`config.mk`:
```
export PLATFORM = asap7
export DESIGN_NAME = instruction_type_decoder
export DESIGN_NICKNAME = d
export VERILOG_FILES = /design/src/rtl/riscv_pkg.sv /design/src/rtl/decode_skid_buffer.sv /design/src/rtl/instruction_type_decoder.sv
export SDC_FILE = /design/constraint.sdc
export NUM_CORES = 1
export LEC_CHECK = 0
export ABC_AREA = 1
export BUFFER_PORTS_ARGS = -buffer_cell BUFx2_ASAP7_75t_R
export CORE_MARGIN = 0.5
export CORE_UTILIZATION = 46
export CORNER = BC
export DETAILED_ROUTE_END_ITERATION = 10
export MAX_ROUTING_LAYER = M5
export PLACE_DENSITY = 0.69
export SLEW_MARGIN = 20
export SYNTH_ARGS = -nofsm -noshare
export SYNTH_HDL_FRONTEND = slang
export SYNTH_SLANG_ARGS = --single-unit
```
`constraint.sdc`:
```
# times in ps, capacitances in fF
create_clock -name clk -period 170 [get_ports clk]
set_input_delay 25.5 -clock clk [delete_from_list [all_inputs] [get_ports clk]]
set_output_delay 25.5 -clock clk [all_outputs]
set_load 5 [all_outputs]
```
`src/rtl/riscv_pkg.sv`:
```
// RV32I opcode constants, the decoded-entry payload carried through the
// fetch-to-decode skid buffer, and the opcode classifier.
package riscv_pkg;

  localparam int RV_XLEN = 32;

  localparam logic [6:0] OPC_R      = 7'b0110011;
  localparam logic [6:0] OPC_LOAD   = 7'b0000011;
  localparam logic [6:0] OPC_IALU   = 7'b0010011;
  localparam logic [6:0] OPC_JALR   = 7'b1100111;
  localparam logic [6:0] OPC_STORE  = 7'b0100011;
  localparam logic [6:0] OPC_BRANCH = 7'b1100011;
  localparam logic [6:0] OPC_AUIPC  = 7'b0010111;
  localparam logic [6:0] OPC_LUI    = 7'b0110111;
  localparam logic [6:0] OPC_JAL    = 7'b1101111;

  typedef struct packed {
    logic r_type;
    logic i_type_lw;
    logic i_type_addi;
    logic i_type_jalr;
    logic s_type;
    logic sb_type;
    logic u_type_auipc;
    logic u_type_lui;
    logic uj_type;
  } type_flags_t;

  typedef struct packed {
    type_flags_t          flags;
    logic                 func_7_bit_6;
    logic [2:0]           func_3;
    logic                 illegal;
    logic [31:0]          instruction;
    logic [RV_XLEN-1:0]   pc;
  } decoded_instr_t;

  // One-hot class for a legal opcode; all zeros marks an unsupported encoding.
  function automatic type_flags_t decode_opcode(input logic [6:0] opcode);
    type_flags_t f;
    f = '0;
    case (opcode)
      OPC_R:      f.r_type       = 1'b1;
      OPC_LOAD:   f.i_type_lw    = 1'b1;
      OPC_IALU:   f.i_type_addi  = 1'b1;
      OPC_JALR:   f.i_type_jalr  = 1'b1;
      OPC_STORE:  f.s_type       = 1'b1;
      OPC_BRANCH: f.sb_type      = 1'b1;
      OPC_AUIPC:  f.u_type_auipc = 1'b1;
      OPC_LUI:    f.u_type_lui   = 1'b1;
      OPC_JAL:    f.uj_type      = 1'b1;
      default:    f              = '0;
    endcase
    return f;
  endfunction

endpackage

```
`src/rtl/decode_skid_buffer.sv`:
```
// Two-entry valid/ready skid buffer: main entry drives the outputs, skid entry
// catches the one input accepted while the output is stalled.
module decode_skid_buffer #(
  parameter type payload_t = logic [31:0]
) (
  input  logic     clk,
  input  logic     rst,
  input  logic     flush,
  input  logic     in_valid,
  output logic     in_ready,
  input  payload_t in_data,
  output logic     out_valid,
  input  logic     out_ready,
  output payload_t out_data
);

  // Handshake: a transfer happens on a rising edge where valid && ready;
  // in_ready is registered and equals "skid entry will be empty".
  logic     main_valid, main_valid_next;
  logic     skid_valid, skid_valid_next;
  payload_t main_data, main_data_next;
  payload_t skid_data, skid_data_next;
  logic     in_ready_q;
  logic     push, pop;

  assign push = in_valid && in_ready_q;
  assign pop  = main_valid && out_ready;

  always_comb begin
    main_valid_next = main_valid;
    skid_valid_next = skid_valid;
    main_data_next  = main_data;
    skid_data_next  = skid_data;
    if (flush) begin
      main_valid_next = 1'b0;
      skid_valid_next = 1'b0;
    end else if (pop || !main_valid) begin
      // Main slot frees up: oldest waiting entry (skid first) takes it.
      if (skid_valid) begin
        main_valid_next = 1'b1;
        main_data_next  = skid_data;
        skid_valid_next = 1'b0;
      end else begin
        main_valid_next = push;
        if (push) main_data_next = in_data;
      end
    end else if (push) begin
      skid_valid_next = 1'b1;
      skid_data_next  = in_data;
    end
  end

  always_ff @(posedge clk) begin
    if (rst) begin
      main_valid <= 1'b0;
      skid_valid <= 1'b0;
      main_data  <= '0;
      skid_data  <= '0;
      in_ready_q <= 1'b1;
    end else begin
      main_valid <= main_valid_next;
      skid_valid <= skid_valid_next;
      main_data  <= main_data_next;
      skid_data  <= skid_data_next;
      in_ready_q <= !skid_valid_next;
    end
  end

  assign in_ready  = in_ready_q;
  assign out_valid = main_valid;
  assign out_data  = main_data;

endmodule

```
`src/rtl/instruction_type_decoder.sv`:
```
// Registered fetch-to-decode stage: classifies RV32I opcodes into one-hot
// flags, qualifies func fields, and counts accepted illegal encodings.
module instruction_type_decoder
  import riscv_pkg::*;
#(
  parameter int XLEN          = 32,
  parameter int ILLEGAL_CNT_W = 16
) (
  input  logic                     clk,
  input  logic                     rst,
  input  logic                     in_valid,
  output logic                     in_ready,
  input  logic [31:0]              instruction,
  input  logic [XLEN-1:0]          pc,
  input  logic                     flush,
  output logic                     out_valid,
  input  logic                     out_ready,
  output logic                     r_type,
  output logic                     i_type_lw,
  output logic                     i_type_addi,
  output logic                     i_type_jalr,
  output logic                     s_type,
  output logic                     sb_type,
  output logic                     u_type_auipc,
  output logic                     u_type_lui,
  output logic                     uj_type,
  output logic                     func_7_bit_6,
  output logic [2:0]               func_3,
  output logic [31:0]              instruction_out,
  output logic [XLEN-1:0]          pc_out,
  output logic                     illegal,
  output logic [ILLEGAL_CNT_W-1:0] illegal_count
);

  decoded_instr_t in_entry, out_entry;
  type_flags_t    flags;
  logic           is_shift;
  logic           accept;
  logic [ILLEGAL_CNT_W-1:0] cnt;

  always_comb begin
    flags    = decode_opcode(instruction[6:0]);
    is_shift = (instruction[14:12] == 3'b001) || (instruction[14:12] == 3'b101);
    in_entry              = '0;
    in_entry.flags        = flags;
    in_entry.illegal      = (flags == '0);
    in_entry.func_3       = in_entry.illegal ? 3'b000 : instruction[14:12];
    // Bit 30 only selects an operation for R-type and the I-ALU shifts.
    in_entry.func_7_bit_6 = (flags.r_type || (flags.i_type_addi && is_shift)) ?
                            instruction[30] : 1'b0;
    in_entry.instruction  = instruction;
    in_entry.pc           = RV_XLEN'(pc);
  end

  decode_skid_buffer #(
    .payload_t (decoded_instr_t)
  ) u_skid (
    .clk       (clk),
    .rst       (rst),
    .flush     (flush),
    .in_valid  (in_valid),
    .in_ready  (in_ready),
    .in_data   (in_entry),
    .out_valid (out_valid),
    .out_ready (out_ready),
    .out_data  (out_entry)
  );

  // Counted on acceptance so a later flush cannot hide an illegal fetch.
  assign accept = in_valid && in_ready && !flush;

  always_ff @(posedge clk) begin
    if (rst) begin
      cnt <= '0;
    end else if (accept && in_entry.illegal && (cnt != '1)) begin
      cnt <= cnt + ILLEGAL_CNT_W'(1);
    end
  end

  assign illegal_count   = cnt;
  assign r_type          = out_entry.flags.r_type;
  assign i_type_lw       = out_entry.flags.i_type_lw;
  assign i_type_addi     = out_entry.flags.i_type_addi;
  assign i_type_jalr     = out_entry.flags.i_type_jalr;
  assign s_type          = out_entry.flags.s_type;
  assign sb_type         = out_entry.flags.sb_type;
  assign u_type_auipc    = out_entry.flags.u_type_auipc;
  assign u_type_lui      = out_entry.flags.u_type_lui;
  assign uj_type         = out_entry.flags.uj_type;
  assign func_7_bit_6    = out_entry.func_7_bit_6;
  assign func_3          = out_entry.func_3;
  assign illegal         = out_entry.illegal;
  assign instruction_out = out_entry.instruction;
  assign pc_out          = XLEN'(out_entry.pc);

endmodule

```
`asap7_excerpts/config.mk`:
```
# From asap7/config.mk (excerpt)
# A value set with ?= is a default, which the design's own settings replace.
export DONT_USE_CELLS          = *x1p*_ASAP7* *xp*_ASAP7*
export DONT_USE_CELLS          += SDF* ICG*
export IO_PLACER_H             ?= M4
export IO_PLACER_V             ?= M5
export MIN_ROUTING_LAYER       ?= M2
export MIN_CLK_ROUTING_LAYER   ?= M4
export MAX_ROUTING_LAYER       ?= M7
```
`asap7_excerpts/tech.lef`:
```
# From asap7/lef/asap7_tech_1x_201209.lef (excerpt)
LAYER M1
  TYPE ROUTING ;
  DIRECTION VERTICAL ;
  PITCH 0.036 ;
  WIDTH 0.018 ;
END M1
LAYER M2
  TYPE ROUTING ;
  DIRECTION HORIZONTAL ;
  WIDTH 0.018 ;
  PITCH 0.045 0.036 ;
END M2
LAYER M3
  TYPE ROUTING ;
  DIRECTION VERTICAL ;
  PITCH 0.036 ;
  WIDTH 0.018 ;
END M3
LAYER M4
  TYPE ROUTING ;
  DIRECTION HORIZONTAL ;
  PITCH 0.048 ;
  WIDTH 0.024 ;
END M4
LAYER M5
  TYPE ROUTING ;
  DIRECTION VERTICAL ;
  PITCH 0.048 ;
  WIDTH 0.024 ;
END M5
LAYER M6
  TYPE ROUTING ;
  DIRECTION HORIZONTAL ;
  PITCH 0.064 ;
  WIDTH 0.032 ;
END M6
LAYER M7
  TYPE ROUTING ;
  DIRECTION VERTICAL ;
  PITCH 0.064 ;
  WIDTH 0.032 ;
  TYPE ROUTING ;
  DIRECTION VERTICAL ;
END M7
# From asap7/lef/asap7sc7p5t_28_R_1x_220121a.lef (excerpt)
SITE asap7sc7p5t
  CLASS CORE ;
  SIZE 0.054 BY 0.270 ;
END asap7sc7p5t
```
`asap7_excerpts/setRC.tcl`:
```
# From asap7/setRC.tcl (excerpt)
# kohm/um and fF/um, for estimates until the routed wires are extracted.
set_layer_rc -layer M2 -resistance 4.62311E-02 -capacitance 1.84542E-01
set_layer_rc -layer M3 -resistance 3.63251E-02 -capacitance 1.53955E-01
set_layer_rc -layer M4 -resistance 2.03083E-02 -capacitance 1.89434E-01
set_layer_rc -layer M5 -resistance 1.93005E-02 -capacitance 1.71593E-01
set_layer_rc -layer M6 -resistance 1.18619E-02 -capacitance 1.76146E-01
set_layer_rc -layer M7 -resistance 1.25311E-02 -capacitance 1.47030E-01
set_wire_rc -signal -resistance 3.23151E-02 -capacitance 1.73323E-01
set_wire_rc -clock -resistance 5.13971E-02 -capacitance 1.44549E-01
```
`asap7_excerpts/cells.lib`:
```
/* An excerpt, not the whole library; the values are those that the flow read. Cells: for some kinds
   of gate, the type with the most instances after synthesis of run 1. It also covers part of the
   worst setup path after synthesis of run 1. Delay tables are given for some arcs of that path. All
   files have the units and conditions of the first. Other cells, attributes and tables are omitted.
   */
/* asap7/lib/NLDM/asap7sc7p5t_INVBUF_RVT_FF_nldm_220122.lib.gz */
library (asap7sc7p5t_INVBUF_RVT_FF_nldm_211120) {
  delay_model : table_lookup;
  capacitive_load_unit (1,ff);
  leakage_power_unit : "1pW";
  time_unit : "1ps";
  voltage_unit : "1V";
  input_threshold_pct_fall : 50;
  input_threshold_pct_rise : 50;
  nom_temperature : 0;
  nom_voltage : 0.77;
  output_threshold_pct_fall : 50;
  output_threshold_pct_rise : 50;
  slew_lower_threshold_pct_fall : 10;
  slew_lower_threshold_pct_rise : 10;
  slew_upper_threshold_pct_fall : 90;
  slew_upper_threshold_pct_rise : 90;
  operating_conditions (PVT_0P77V_0C) {
    process : 1;
    temperature : 0;
    voltage : 0.77;
  }
  cell (INVx1_ASAP7_75t_R) {
    area : 0.04374;
    leakage_power () {
      value : 32.6162;
    }
    pin (Y) {
      direction : output;
      function : "!A";
    }
    pin (A) {
      direction : input;
      capacitance : 0.683716;
    }
  }
}
/* asap7/lib/NLDM/asap7sc7p5t_SIMPLE_RVT_FF_nldm_211120.lib.gz */
library (asap7sc7p5t_SIMPLE_RVT_FF_nldm_250407) {
  lu_table_template (delay_template_7x7) {
    variable_1 : input_net_transition;
    variable_2 : total_output_net_capacitance;
  }
  cell (NAND2x1_ASAP7_75t_R) {
    area : 0.08748;
    cell_leakage_power : 73.0228;
    leakage_power () {
      value : 73.0228;
    }
    pin (Y) {
      direction : output;
      function : "(!A) + (!B)";
    }
    pin (A) {
      direction : input;
      capacitance : 1.07898;
    }
    pin (B) {
      direction : input;
      capacitance : 1.08055;
    }
  }
  cell (NAND3x2_ASAP7_75t_R) {
    area : 0.2916;
    pin (Y) {
      direction : output;
      function : "(!A) + (!B) + (!C)";
      timing () {
        related_pin : "A";
        timing_sense : negative_unate;
        timing_type : combinational;
        cell_rise (delay_template_7x7) {
          index_1 ("5, 10, 20, 40, 80, 160, 320");
          index_2 ("1.44, 2.88, 5.76, 11.52, 23.04, 46.08, 92.16");
          values ( \
            "7.392, 9.57676, 13.6905, 21.5681, 37.0275, 67.7513, 129.097", \
            "8.98486, 11.1313, 15.2641, 23.216, 38.7518, 69.5128, 130.896", \
            "11.4915, 14.1875, 18.5609, 26.5269, 42.152, 73.013, 134.404", \
            "15.1197, 18.5901, 24.2868, 33.3329, 49.006, 79.9478, 141.451", \
            "20.6419, 25.1216, 32.5925, 44.3889, 62.7977, 93.9274, 155.492", \
            "29.4331, 35.2642, 44.9796, 60.3432, 84.5317, 121.562, 183.823", \
            "43.946, 51.5119, 64.055, 84.3568, 116.005, 164.605, 239.102" \
          );
        }
      }
    }
    pin (A) {
      direction : input;
      capacitance : 2.8911;
    }
    pin (B) {
      direction : input;
      capacitance : 2.82094;
    }
    pin (C) {
      direction : input;
      capacitance : 2.6173;
    }
  }
  cell (NOR3x2_ASAP7_75t_R) {
    area : 0.2916;
    pin (Y) {
      direction : output;
      function : "(!A * !B * !C)";
      timing () {
        related_pin : "A";
        timing_sense : negative_unate;
        timing_type : combinational;
        cell_fall (delay_template_7x7) {
          index_1 ("5, 10, 20, 40, 80, 160, 320");
          index_2 ("1.44, 2.88, 5.76, 11.52, 23.04, 46.08, 92.16");
          values ( \
            "6.8736, 8.78423, 12.3652, 19.2429, 32.7934, 59.7337, 113.56", \
            "8.31206, 10.2311, 13.8524, 20.7942, 34.3865, 61.3881, 115.228", \
            "10.2493, 12.7746, 16.8942, 23.8987, 37.5592, 64.5868, 118.51", \
            "12.8707, 16.1355, 21.4776, 29.9639, 43.8891, 71.0152, 125.013", \
            "16.5309, 20.7167, 27.6834, 38.7476, 55.9961, 83.9249, 137.911", \
            "21.755, 27.2284, 36.1958, 50.6947, 73.3796, 108.117, 163.877", \
            "29.2134, 36.3377, 48.2366, 66.9949, 96.6545, 142.219, 212.179" \
          );
        }
      }
    }
    pin (A) {
      direction : input;
      capacitance : 2.90047;
    }
    pin (B) {
      direction : input;
      capacitance : 2.83544;
    }
    pin (C) {
      direction : input;
      capacitance : 2.63188;
    }
  }
}
/* asap7/lib/NLDM/asap7sc7p5t_SEQ_RVT_FF_nldm_220123.lib */
library (asap7sc7p5t_SEQ_RVT_FF_nldm_220123) {
  lu_table_template (delay_template_7x7) {
    variable_1 : input_net_transition;
    variable_2 : total_output_net_capacitance;
  }
  cell (DFFHQNx1_ASAP7_75t_R) {
    area : 0.2916;
    leakage_power () {
      value : 150.698;
    }
    pin (QN) {
      direction : output;
      function : "IQN";
      timing () {
        related_pin : "CLK";
        timing_sense : non_unate;
        timing_type : rising_edge;
        cell_rise (delay_template_7x7) {
          index_1 ("5, 10, 20, 40, 80, 160, 320");
          index_2 ("0.72, 1.44, 2.88, 5.76, 11.52, 23.04, 46.08");
          values ( \
            "33.7549, 37.0862, 42.5329, 51.6495, 67.6078, 98.0141, 158.312", \
            "35.3278, 38.6193, 44.0722, 53.2093, 69.1807, 99.5755, 159.863", \
            "37.8917, 41.225, 46.6707, 55.7888, 71.7458, 102.15, 162.447", \
            "41.5975, 44.9369, 50.3807, 59.4977, 75.4545, 105.863, 166.15", \
            "46.4214, 49.7606, 55.2055, 64.3239, 80.2705, 110.691, 170.977", \
            "52.6827, 56.0193, 61.4665, 70.5944, 86.5556, 116.977, 177.287", \
            "60.1412, 63.481, 68.9239, 78.0464, 94.0076, 124.42, 184.711" \
          );
        }
      }
    }
    pin (CLK) {
      direction : input;
      capacitance : 0.52201;
    }
    pin (D) {
      direction : input;
      capacitance : 0.62135;
    }
    ff (IQN,IQNN) {
      clocked_on : "CLK";
      next_state : "!D";
    }
  }
}
```
=== Word-level counts from Yosys, hierarchy flattened ===
Index checks and enable logic that the tools add are counted.

* $add $sub $neg: 1
* Equality and inequality tests: 12
* Multiplexer cells: 17
* Bitwise gates (word level): 2
* Reduce and logical (&&, ||, !) cells: 17

{| class="wikitable"
|+ Operator list
! cell !! count
|-
| $mux 78 || 2
|-
| $eq 7x6->1 const B || 3
|-
| $eq 7x7->1 const B || 3
|-
| $add 16x1->16 const B || 1
|-
| $ne 16x16->1 const B || 1
|-
| $eq 7x5->1 const B || 2
|-
| $mux 1 || 14
|-
| $logic_not 9->1 || 1
|-
| $eq 7x2->1 const B || 1
|-
| $logic_and 1x1->1 || 6
|-
| $reduce_and 3->1 || 2
|-
| $eq 3x1->1 const B || 1
|-
| $eq 3x3->1 const B || 1
|-
| $logic_not 1->1 || 3
|-
| $logic_or 1x1->1 || 3
|-
| $mux 3 || 1
|-
| $not 1->1 || 2
|-
| $reduce_bool 2->1 || 1
|-
| $reduce_or 2->1 || 1
|}

* Register bits after elaboration: 175
* Output and inout port bits: 96
* Word-level logic and storage cells: 81

=== Longest topological paths before layout ===
Gate-level depths: netlist of run 1.

* Depth in word-level cells: 7
* Depth in mapped cells: 10

=== Hierarchy ===
From an unflattened synthesis of run 1, not the netlist that was laid out.

* Cell total of the unflattened synthesis: 1,229
* Area total of the unflattened synthesis: 155.612 µm²

{| class="wikitable"
|+ By module, submodules not included
! module !! times used !! cells an instance !! area each (µm²) !! seq. area each (µm²)
|-
| decode_skid_buffer || 1 || 1,051 || 133.247 || 46.364
|-
| instruction_type_decoder || 1 || 178 || 22.366 || 4.666
|}

=== Worst setup path before layout of run 1 ===
Ideal clock, no wire load.

* Path kind: flip-flop to flip-flop
* Start point: reg cnt[4], in the netlist illegal_count[4]
* End point: reg cnt[4], in the netlist illegal_count[4]
* Setup time: 11.6 ps
* Arrival: 190.4 ps
* Data required time: 158.4 ps
* Slack: -32.0 ps
* Cell stages (with the launch flop): 9
* Period minus slack after synthesis: 202.0 ps
* Cells stage by stage: DFFHQNx1 INVx8 NAND3x1 NOR3x2 NAND3x2 NAND2x2 BUFx12f NAND2x1 AOI21x1

* Word-level cells in the longest chain between the ends: 2

{| class="wikitable"
|+ RTL lines
! what !! RTL line !! RTL
|-
| start, declared || instruction_type_decoder.sv:39 || <nowiki>logic [ILLEGAL_CNT_W-1:0] cnt;</nowiki>
|-
| start signal, assigned || instruction_type_decoder.sv:76 || <nowiki>cnt <= cnt + ILLEGAL_CNT_W'(1);</nowiki>
|-
| parallel branches: the longest is 2 deep, another holds $add 16x1->16 || - ||
|}

Several ways; the timed one is not identified.
A chain may end at the register's enable or synchronous reset.

=== Worst setup path in the final report of run 1 ===
* Start point: reg u_skid.skid_valid
* End point: reg u_skid.main_data (netlist bit u_skid.out_data[71])

* Word-level cells in the longest chain between the ends: 2

{| class="wikitable"
|+ RTL lines
! what !! RTL line !! RTL
|-
| start, declared || decode_skid_buffer.sv:20 || <nowiki>logic skid_valid, skid_valid_next;</nowiki>
|-
| start signal, assigned || decode_skid_buffer.sv:62 || <nowiki>skid_valid <= skid_valid_next;</nowiki>
|-
| $reduce_bool 2->1 (no line) || - ||
|-
| $reduce_and 3->1 (no line) || - ||
|-
| end signal, assigned || decode_skid_buffer.sv:63 || <nowiki>main_data <= main_data_next;</nowiki>
|-
| end, declared || decode_skid_buffer.sv:21 || <nowiki>payload_t main_data, main_data_next;</nowiki>
|}

Several ways; a longest one is shown, not always the timed one.

=== Cells and area after synthesis of run 1, for the excerpt's cell types ===
{| class="wikitable"
|+ Cells by type
! library cell !! count !! total area (µm²)
|-
| DFFHQNx1 || 175 || 51.030
|-
| NAND2x1 || 168 || 14.697
|-
| INVx1 || 108 || 4.724
|-
| NOR3x2 || 3 || 0.875
|-
| NAND3x2 || 2 || 0.583
|-
| other types (27) || 512 || 52.707
|-
| total || 968 || 124.615
|}

=== Worst setup path after synthesis of run 1, arc by arc ===
Ideal clock, no wire load.

* Path kind: flip-flop to flip-flop
* Clock arrival at the launching flip-flop: 0.0 ps

{| class="wikitable"
|+ Arcs
! library cell !! timing arc !! edge in and out !! input transition (ps) !! fanout !! load (fF) !! cell delay (ps)
|-
| DFFHQNx1 || CLK to QN || rise to rise || 0.0 || 3 || 8.94 || 58.9
|-
| INVx8 || A to Y || rise to fall || 59.8 || 3 || 7.33 || 11.5
|-
| NAND3x1 || C to Y || fall to rise || 15.7 || 3 || 4.92 || 26.0
|-
| NOR3x2 || A to Y || rise to fall || 39.8 || 4 || 6.39 || 22.4
|-
| NAND3x2 || A to Y || fall to rise || 27.8 || 1 || 2.22 || 14.5
|-
| NAND2x2 || B to Y || rise to fall || 20.5 || 6 || 8.00 || 16.5
|-
| BUFx12f || A to Y || fall to fall || 23.4 || 10 || 21.08 || 21.8
|-
| NAND2x1 || B to Y || fall to rise || 14.5 || 1 || 1.22 || 10.5
|-
| AOI21x1 || A1 to Y || rise to fall || 14.3 || 1 || 0.62 || 8.2
|}

* Arrival: 190.4 ps
* Data required time: 158.4 ps
* Slack: -32.0 ps

==> flow_summary.json, run 1 <==
{
  "crit_chain": "INVx3 -> AO21x1 -> NAND2x1 -> NOR2x2 -> INVx5 -> BUFx6f -> AO21x1 -> OA21x2",
  "gp_congestion": 0.589,
  "finClkSkew_ps": 4.29,
  "start_util_pct": 46.9,
  "fin_setup_tns_ps": -980,
  "p_leak_nw": 115,
  "hold_viol": 0,
  "drv_slew": 0,
  "clk_pin_slew_ps": 15,
  "layout_commonest_cell": "BUFx2",
  "regArea_sq_um": 51.1,
  "synthCells": 968,
  "routed_wl_mm": 2.60,
  "cts_sinks": 175,
  "grt_pass1_vias": 9313,
  "setup_ws_ps": -13.3,
  "rows": 60,
  "cp.required_ps": 225,
  "dieArea_sq_um": 305,
  "detail-route-antenna-nets": 0,
  "cap_violations": 0,
  "ys.flop_type": "DFFHQNx1",
  "cpMaxStageDelayCell": "DFFHQNx3",
  "grt_max_degree": 101,
  "max_slew.worst_pin.slew_ps": 99.2,
  "syn_area_per_cell_sq_um": 0.129,
  "critPathKind": "reg -> reg",
  "wl_m4_um": 174,
  "coreArea_sq_um": 266,
  "cpPeakStageDelay_ps": 50,
  "syn_nets": 1037,
  "relSlewSlack_pct": 69.0,
  "cp-start-kind": "flip-flop",
  "dp_slack_ps": -14.5,
  "wl_per_cell_um": 1.74,
  "finalSetupViolations": 100,
  "path_max_fanout": 7,
  "min_period_over_period_pct": 108,
  "die_w_um": 17.5,
  "grt_usage_pct": 13.5,
  "io_buffers": 164,
  "cts-root-buf": "BUFx4",
  "drt_iter0_markers": 139,
  "dr.max_layer_used": "M5",
  "ys_warn_count": 1,
  "async_flop_share_pct": 0,
  "worst-path-buf-inv": 3,
  "grt_first_pass_wirelength_mm": 4.18,
  "antenna_cells": 0,
  "instances_no_fill": 1490,
  "p_per_area_nw_per_um2": 22800,
  "rsz0062_at_grt": "yes",
  "ys_seq_elements": 175,
  "final_cell_mix": "BUFx2, DFFHQNx1, NAND2x1, INVx1",
  "final_nets": 1426,
  "fp.dieH_um": 17.5,
  "cts_tree": "built",
  "first_pass_iters": 3,
  "synth_area_sq_um": 125,
  "crit_arrival_ps": 238,
  "dp.cells": 1287,
  "hold_slack_ps": 2.15,
  "ios": 165,
  "cts_made_buffers": 17,
  "status": "finished, violations left",
  "violations": "setup timing",
  "hold_class": "in -> reg",
  "via_per_inst": 6.41,
  "ir_drop_mv": 11.4,
  "cpLargestDelayFamily": "flip-flops",
  "fmax_mhz": 5460,
  "hpwl_mm": 1.71,
  "synth.distinct_cells": 32,
  "drc": 0,
  "wl_m3_mm": 1.27,
  "vias": 9555,
  "synth_seq_area_share_pct": 41.0,
  "multi_input_area_sq_um": 63.2,
  "wl_m2_mm": 1.09,
  "drive_gt1_share_pct": 51.2,
  "cpMostUsedCell": "AO21x1",
  "n_fill_cell": 1334,
  "end_kind": "flip-flop",
  "overflow": 0,
  "clock_latency_ps": 64,
  "finalCriticalPeriod_ps": 183,
  "synthToLayoutAreaGrowth_pct": 36.7,
  "cts_max_level": 4,
  "total_power_w": 0.00389,
  "cts_buffer_depth": 2
}
-- layout make-up --
| cell class | instances | share of cell area [%] |
|---|---|---|
| clock buffers | 20 | 2.63 |
| clock inverters | 12 | 1.75 |
| inverters | 124 | 3.59 |
| multi-input cells | 600 | 37.1 |
| flip-flops and latches | 175 | 30.0 |
| well taps | 120 | 2.05 |
| repair buffers | 438 | 22.9 |
| repair inverters | 1 | 0.0513 |
-- synth_stat cells (2+ instances only) --
cell | count | area, sq um
BUFx3 | 10 | 0.875
XOR2x2 | 10 | 1.60
OA21x2 | 80 | 8.16
INVx1 | 108 | 4.72
DFFHQNx1 | 175 | 51.0
INVx3 | 3 | 0.219
AO21x1 | 91 | 7.96
OR4x1 | 2 | 0.204
INVx2 | 11 | 0.642
NAND3x1 | 3 | 0.481
BUFx2 | 56 | 4.08
NAND3x2 | 2 | 0.583
OA211x2 | 67 | 7.81
OR2x2 | 2 | 0.175
NOR3x2 | 3 | 0.875
NOR2x1 | 32 | 2.80
AOI221x1 | 2 | 0.408
BUFx6f | 2 | 0.292
AND3x1 | 4 | 0.350
NOR2x2 | 5 | 0.729
AND2x2 | 4 | 0.350
AOI21x1 | 98 | 11.4
NAND2x2 | 14 | 2.04
AND4x1 | 3 | 0.306
OAI21x1 | 7 | 0.816
NAND2x1 | 168 | 14.7
-- per-stage QoR --
stage,cell area [sq um],util [%]
3_3_place_gp,146,55.0
6_report,170,64.1
3_5_place_dp,146,55.0
2_1_floorplan,126,-
4_1_cts,168,63.2
5_1_grt,170,64.1
-- timing repair --
action                                  in CTS  in global routing
hold endpoints to repair                   129                  2
hold buffers                               126                  2
gates cloned                                 3                  4
gates resized for setup                     83                 24
setup buffers                               25                 11
endpoints found under the setup margin     106                137
pin swaps                                   55                 25
-- cells by family after synthesis --
| logic type | synth area share [%] |
|---|---|
| flops | 41.0 |
| buf+inv | 9.09 |
| compound gates | 29.6 |
| simple gates | 19.1 |
| xor+xnor | 1.29 |
-- worst reg2reg max path: stages, from the launching register on --
cell and delay (ps):
DFFHQNx3 50, INVx3 6, AO21x1 19, NAND2x1 15, NOR2x2 22, INVx5 18
BUFx6f 19, AO21x1 13, OA21x2 15
-- power breakdown --
part / switching, W / internal, W
Sequential: 0.0000375 / 0.00163
Clock: 0.000725 / 0.000824
Combinational: 0.000348 / 0.000325
-- state kept, by name, indices dropped and copies added, names as in the netlist --
signal	flops
u_skid.out_data	78
u_skid.out_valid	1
u_skid.skid_data	78
u_skid.in_ready	1
illegal_count	16
u_skid.skid_valid	1
-- layer usage --
metal | vias to the layer above | GRT usage (%)
M4 | 97 | 2.38
M6 | 0 | -
M1 | 3939 | -
M3 | 425 | 20.6
M2 | 5094 | 25.0
M5 | 0 | 2.65
M7 | - | -
-- final timing paths --
path	slack, ps	from	depth (start not counted)	to
max	-13	u_skid.skid_valid$_SDFF_PP0_	8	u_skid.out_data[71]$_SDFFE_PP0P_
min reg2reg	39	u_skid.out_data[37]$_SDFFE_PP0P_	1	u_skid.out_data[37]$_SDFFE_PP0P_
min	2	pc[27]	5	u_skid.out_data[27]$_SDFFE_PP0P_
max reg2reg	-13	u_skid.skid_valid$_SDFF_PP0_	8	u_skid.out_data[71]$_SDFFE_PP0P_
Power figures use the tool's default switching activity.
==> inputs of run 2 (changes only) <==
clock period = 148 ps   (was 170 ps; I/O delays follow)
==> run 2 against run 1 <==
Compared with the run above: largest cell class unchanged; highest routed layer unchanged; sequential power grew 15%; utilization grew 2.8 points; design area grew 4.4%; total power grew 12%; clock skew grew 0.85 ps; setup slack lost 24 ps; via count grew 3.3%; clock-buffer cell count is the same; non-clock buffer count grew 48; the run still ends with setup timing unresolved.
==> flow_summary.json, run 2 (synthesized netlist as in run 1, its figures left out) <==
{
  "die_w_um": 17.5,
  "ios": 165,
  "critPathKind": "reg -> reg",
  "coreArea_sq_um": 266,
  "cts_max_level": 4,
  "cp.required_ps": 201,
  "hold_viol": 0,
  "rsz0062_at_grt": "yes",
  "cp-start-kind": "flip-flop",
  "end_kind": "flip-flop",
  "grt_first_pass_wirelength_mm": 4.32,
  "cap_violations": 0,
  "cts_tree": "built",
  "p_sw_w": 0.00123,
  "drv_slew": 0,
  "seqPwrFrac_pct": 44.1,
  "hold_class": "in -> reg",
  "synthToLayoutAreaGrowth_pct": 42.7,
  "final_cell_mix": "BUFx2, BUFx3, DFFHQNx1, NAND2x1, INVx1",
  "cts-root-buf": "BUFx4",
  "finalSetupViolations": 267,
  "clock_latency_ps": 64,
  "setup_ws_ps": -37.2,
  "path_max_fanout": 12,
  "finalCriticalPeriod_ps": 185,
  "p_per_area_nw_per_um2": 24400,
  "antenna_cells": 0,
  "final_nets": 1476,
  "rows": 60,
  "cts_buffer_depth": 2,
  "wl_per_cell_um": 1.83,
  "grt_use_m4_pct": 2.76,
  "gp_congestion": 0.576,
  "grt_use_m2_pct": 24.9,
  "grt_max_degree": 69,
  "drc": 0,
  "drive_gt1_share_pct": 52.8,
  "grt-busiest-layer": "M2",
  "vias": 9873,
  "stdcell_area_sq_um": 178,
  "max_slew.worst_pin.slew_ps": 88.9,
  "relSlewSlack_pct": 72.2,
  "m3_usage_pct": 22.2,
  "internal_power_w": 0.00312,
  "grt_usage_pct": 14.0,
  "grt_pass1_vias": 9285,
  "p_leak_nw": 128,
  "worst-path-buf-inv": 4,
  "crit_chain": "INVx3 -> AO21x1 -> NAND2x1 -> NOR2x2 -> BUFx6f -> INVx8 -> BUFx12f -> AO21x1 -> AOI21x1",
  "clk_pin_slew_ps": 16,
  "cpPeakStageDelay_ps": 51,
  "finClkSkew_ps": 5.14,
  "routed_wl_mm": 2.82,
  "crit_arrival_ps": 238,
  "min_period_over_period_pct": 125,
  "fmax_mhz": 5400,
  "dieArea_sq_um": 305,
  "start_util_pct": 46.9,
  "hold_slack_ps": 1.93,
  "cts_made_buffers": 17,
  "cts_sinks": 175,
  "clock_power_share_pct": 36.4,
  "cpLargestDelayFamily": "buffers and inverters",
  "cpMaxStageDelayCell": "DFFHQNx3",
  "violations": "setup timing",
  "drt_iter0_markers": 140,
  "ir_drop_mv": 17.1,
  "detail-route-antenna-nets": 0,
  "cpMostUsedCell": "AO21x1",
  "placed_area_sq_um": 145,
  "n_fill_cell": 1315,
  "p_sw_share_pct": 28.2,
  "hpwl_mm": 1.66,
  "first_pass_iters": 4,
  "fp.dieH_um": 17.5,
  "power_frac_comb_pct": 19.5,
  "layout_commonest_cell": "BUFx2",
  "r2r_setup_slack_ps": -37,
  "overflow": 0,
  "status": "finished, violations left",
  "io_buffers": 164,
  "via_per_inst": 6.41
}
## run 2: cell count changes in the layout (fill, tap and decap cells not counted), moves of 3 or more
| cell | previous run | this run |
|---|---|---|
| CKINVDCx6p67 | 5 | 2 |
| BUFx2 | 278 | 202 |
| INVx3 | 8 | 11 |
| BUFx6f | 53 | 60 |
| BUFx12f | 7 | 17 |
| NAND2x2 | 23 | 27 |
| BUFx3 | 98 | 201 |
## run 2: what timing repair did
action | 4_1_cts | 5_1_grt
setup buffers | 44 | 37
gates resized for setup | 180 | 73
pin swaps | 59 | 43
gates cloned | 9 | 14
hold endpoints to repair | 133 | 2
hold buffers | 131 | 2
setup endpoints to repair | 268 | 268
## run 2: final timing paths
kind                                                        start                                to  depth (start not counted)
worst min-delay path                               instruction[3]  u_skid.out_data[35]$_SDFFE_PP0P_                          5
worst max-delay path                 u_skid.skid_valid$_SDFF_PP0_  u_skid.out_data[43]$_SDFFE_PP0P_                          9
worst max register to register       u_skid.skid_valid$_SDFF_PP0_  u_skid.out_data[43]$_SDFFE_PP0P_                          9
worst min register to register  u_skid.skid_data[38]$_SDFFE_PP0P_  u_skid.out_data[38]$_SDFFE_PP0P_                          2
## run 2: tightest hold or removal path: cells and delay by family
family,cells,cell delay [ps]
buffers and inverters,2,27
AO/OA/AOI/OAI,2,20
AND/OR/NAND/NOR,1,8
## run 2: layer usage
metal	vias up	wire, um
M7	-	0
M6	0	0
M5	0	79
M4	100	222
M3	470	1410
M2	5262	1110
M1	4041	-
## run 2: cell type report
| type | count | area (sq um) | area share (%) |
|---|---|---|---|
| Clock buffer | 20 | 3.99 | 2.25 |
| Multi-Input combinational cell | 602 | 63.5 | 35.7 |
| Tap cell | 120 | 3.50 | 1.97 |
| Clock inverter | 12 | 2.03 | 1.14 |
| Timing Repair Buffer | 486 | 47.4 | 26.6 |
| Timing Repair inverter | 1 | 0.117 | 0.0656 |
| Inverter | 124 | 6.24 | 3.51 |
| Sequential cell | 175 | 51.1 | 28.7 |
## run 2: metrics by stage
| step | TNS [ps] | cells | setup WS [ps] | utilization, % | total power [W] |
|---|---|---|---|---|---|
| finish | -4853 | 1540 | -37.2 | 66.9 | 0.00435 |
| global route | -6303 | 1540 | -44.6 | 66.9 | 0.00444 |
| CTS | -5247 | 1490 | -35.5 | 64.2 | 0.00430 |
| detailed placement | -5010 | 1274 | -36.2 | 54.5 | 0.00262 |
| global placement | -4896 | 1274 | -34.3 | 54.5 | 0.00262 |
| floorplan | -4709 | 968 | -46.4 | - | 0.00245 |
## run 2: power by group through the flow
stage / registers [W] / logic [W] / clock network (W)
4_1_cts: 0.00192 / 0.000791 / 0.00159
3_5_place_dp: 0.00197 / 0.000646 / 0
3_3_place_gp: 0.00197 / 0.000643 / 0
5_1_grt: 0.00192 / 0.000880 / 0.00164
2_1_floorplan: 0.00197 / 0.000480 / 0
6_report: 0.00192 / 0.000848 / 0.00158
==> inputs of run 3 (changes only) <==
REMOVE_ABC_BUFFERS = 1   (was unset)
==> run 3 against run 2 <==
Compared with the run above: design area is 0.40% higher; the run still ends with setup timing unresolved; critical path depth is 4 lower; clock skew is 0.99 ps lower; clock-buffer cell count is 3 higher; largest power group unchanged; critical endpoint is now u_skid.out_data[53]$_SDFFE_PP0P_; utilization is 0.27 points higher.
==> flow_summary.json, run 3 (synthesized netlist as in run 1, its figures left out) <==
{
  "fmax_mhz": 5030,
  "cts-root-buf": "BUFx4",
  "cpLargestDelayFamily": "flip-flops",
  "seqPwrFrac_pct": 43.5,
  "final_nets": 1463,
  "cts_max_level": 4,
  "synthToLayoutAreaGrowth_pct": 43.3,
  "coreArea_sq_um": 266,
  "clock_latency_ps": 63,
  "io_buffers": 164,
  "grt_max_degree": 55,
  "max_slew.worst_pin.slew_ps": 119,
  "p_leak_nw": 129,
  "layout_commonest_cell": "BUFx2",
  "wl_per_cell_um": 1.81,
  "p_per_area_nw_per_um2": 24700,
  "cp.required_ps": 208,
  "via_per_inst": 6.51,
  "violations": "setup timing",
  "crit_chain": "BUFx4f -> BUFx12f -> NAND2x1 -> OA21x2 -> AOI21x1",
  "hold_viol": 0,
  "crit_arrival_ps": 258,
  "status": "finished, violations left",
  "finalSetupViolations": 268,
  "cts_sinks": 175,
  "p_sw_share_pct": 26.9,
  "r2r_setup_slack_ps": -51,
  "dieArea_sq_um": 305,
  "instances_no_fill": 1526,
  "finClkSkew_ps": 4.15,
  "cap_violations": 0,
  "hold_class": "in -> reg",
  "antenna_cells": 0,
  "cts_tree": "built",
  "rows": 60,
  "min_period_over_period_pct": 134,
  "rsz0062_at_grt": "yes",
  "fp.dieH_um": 17.5,
  "end_kind": "flip-flop",
  "multi_input_area_sq_um": 66.3,
  "gp_congestion": 0.577,
  "grt_pass1_vias": 9460,
  "drt_iter0_markers": 186,
  "relSlewSlack_pct": 62.7,
  "regArea_sq_um": 51.1,
  "drc": 0,
  "drive_gt1_share_pct": 56.0,
  "cts_made_buffers": 17,
  "setup_ws_ps": -50.9,
  "routed_wl_mm": 2.77,
  "fin_setup_tns_ps": -5392,
  "holdCritStartpoint": "instruction[6]",
  "crit_start": "u_skid.skid_valid$_SDFF_PP0_",
  "cp-start-kind": "flip-flop",
  "clock_power_share_pct": 37.8,
  "cpPeakStageDelay_ps": 52,
  "drv_slew": 0,
  "clk_pin_slew_ps": 14,
  "finalCriticalPeriod_ps": 199,
  "ir_drop_mv": 11.5,
  "power_frac_comb_pct": 18.7,
  "die_w_um": 17.5,
  "grt_first_pass_wirelength_mm": 4.35,
  "first_pass_iters": 5,
  "path_max_fanout": 54,
  "ios": 165,
  "internal_power_w": 0.00322,
  "reg2reg_to": "u_skid.out_data[53]$_SDFFE_PP0P_",
  "worst-path-buf-inv": 2,
  "dp.cells": 1290,
  "p_sw_w": 0.00119,
  "detail-route-antenna-nets": 0,
  "whs_endpoint": "u_skid.out_data[73]$_SDFFE_PP0P_",
  "cts_buffer_depth": 2,
  "start_util_pct": 46.9,
  "whs_path_depth": 4,
  "timing.rr.start": "u_skid.skid_valid$_SDFF_PP0_",
  "grt_usage_pct": 14.2,
  "cpMaxStageDelayCell": "DFFHQNx3",
  "hpwl_mm": 1.73,
  "critPathKind": "reg -> reg",
  "overflow": 0,
  "n_fill_cell": 1225,
  "vias": 9932,
  "worstRegToRegCells": 5,
  "final_cell_mix": "BUFx2, BUFx3, DFFHQNx1, NAND2x1, INVx1"
}
[run 3: cell types whose count changed in the layout (fill, tap and decap cells not counted), moves of 3 or more]
cell     change
BUFx4f       +5
INVx4        -4
BUFx6f       -4
NAND2x1     -50
BUFx3       -15
NAND2x2     +48
BUFx2        +4
BUFx12f      +3
INVx2        +5
[run 3: worst max-delay path by stage]
| stage | endpoint | slack [ps] | cells after the start |
|---|---|---|---|
| 6_report | u_skid.out_data[53]$_SDFFE_PP0P_ | -51 | 5 |
| 4_1_cts | u_skid.out_data[38]$_SDFFE_PP0P_ | -32 | 8 |
| 3_5_place_dp | u_skid.out_data[71]$_SDFFE_PP0P_ | -40 | 8 |
| 2_1_floorplan | u_skid.out_data[71]$_SDFFE_PP0P_ | -619 | 7 |
| 3_3_place_gp | u_skid.out_data[71]$_SDFFE_PP0P_ | -40 | 8 |
| 5_1_grt | illegal_count[2]$_SDFFE_PP0P_ | -44 | 9 |
[run 3: final cells by class]
type                       instances  area share [%]
multi-input combinational        600            37.1
sequential                       175            28.6
timing repair inverter             1          0.0327
inverter                         124            3.44
tap                              120            1.96
clock buffer                      23            2.68
clock inverter                     8           0.661
timing repair buffer             475            25.5
[run 3: metal layers]
metal	track usage (%)	wire (um)
M5	3.02	85
M2	25.2	1120
M3	22.7	1400
M7	-	0
M4	2.02	160
M6	-	0
[run 3: tightest hold or removal path: cells and delay by family]
kind | cells | cell delay, ps
buffers and inverters | 2 | 27
AO/OA/AOI/OAI | 1 | 10
AND/OR/NAND/NOR | 1 | 14
[run 3: timing repair]
action / in CTS / in global routing
hold buffers: 127 / 7
endpoints found under the hold margin: 133 / 7
gates resized for setup: 266 / 42
gates cloned: 12 / 3
pin swaps: 75 / 41
endpoints found under the setup margin: 267 / 270
setup buffers: 43 / 16
[run 3: per-stage QoR]
stage	total power (W)	instance area [sq um]	setup slack (ps)	hold WS, ps	util, %
finish	0.00441	179	-50.9	1.72	67.1
global route	0.00451	179	-44.2	-0.00316	67.1
CTS	0.00439	175	-31.9	0.0420	65.7
detailed placement	0.00262	146	-40.1	36.3	54.7
global placement	0.00262	146	-39.6	36.1	54.7
floorplan	0.00241	119	-619	16.9	-
[run 3: power groups by stage]
stage               combinational, W  clock, W  sequential [W]
global route                0.000852   0.00173         0.00192
finish                      0.000823   0.00167         0.00192
detailed placement          0.000650         0         0.00197
CTS                         0.000799   0.00167         0.00192
floorplan                   0.000435         0         0.00197
global placement            0.000646         0         0.00197
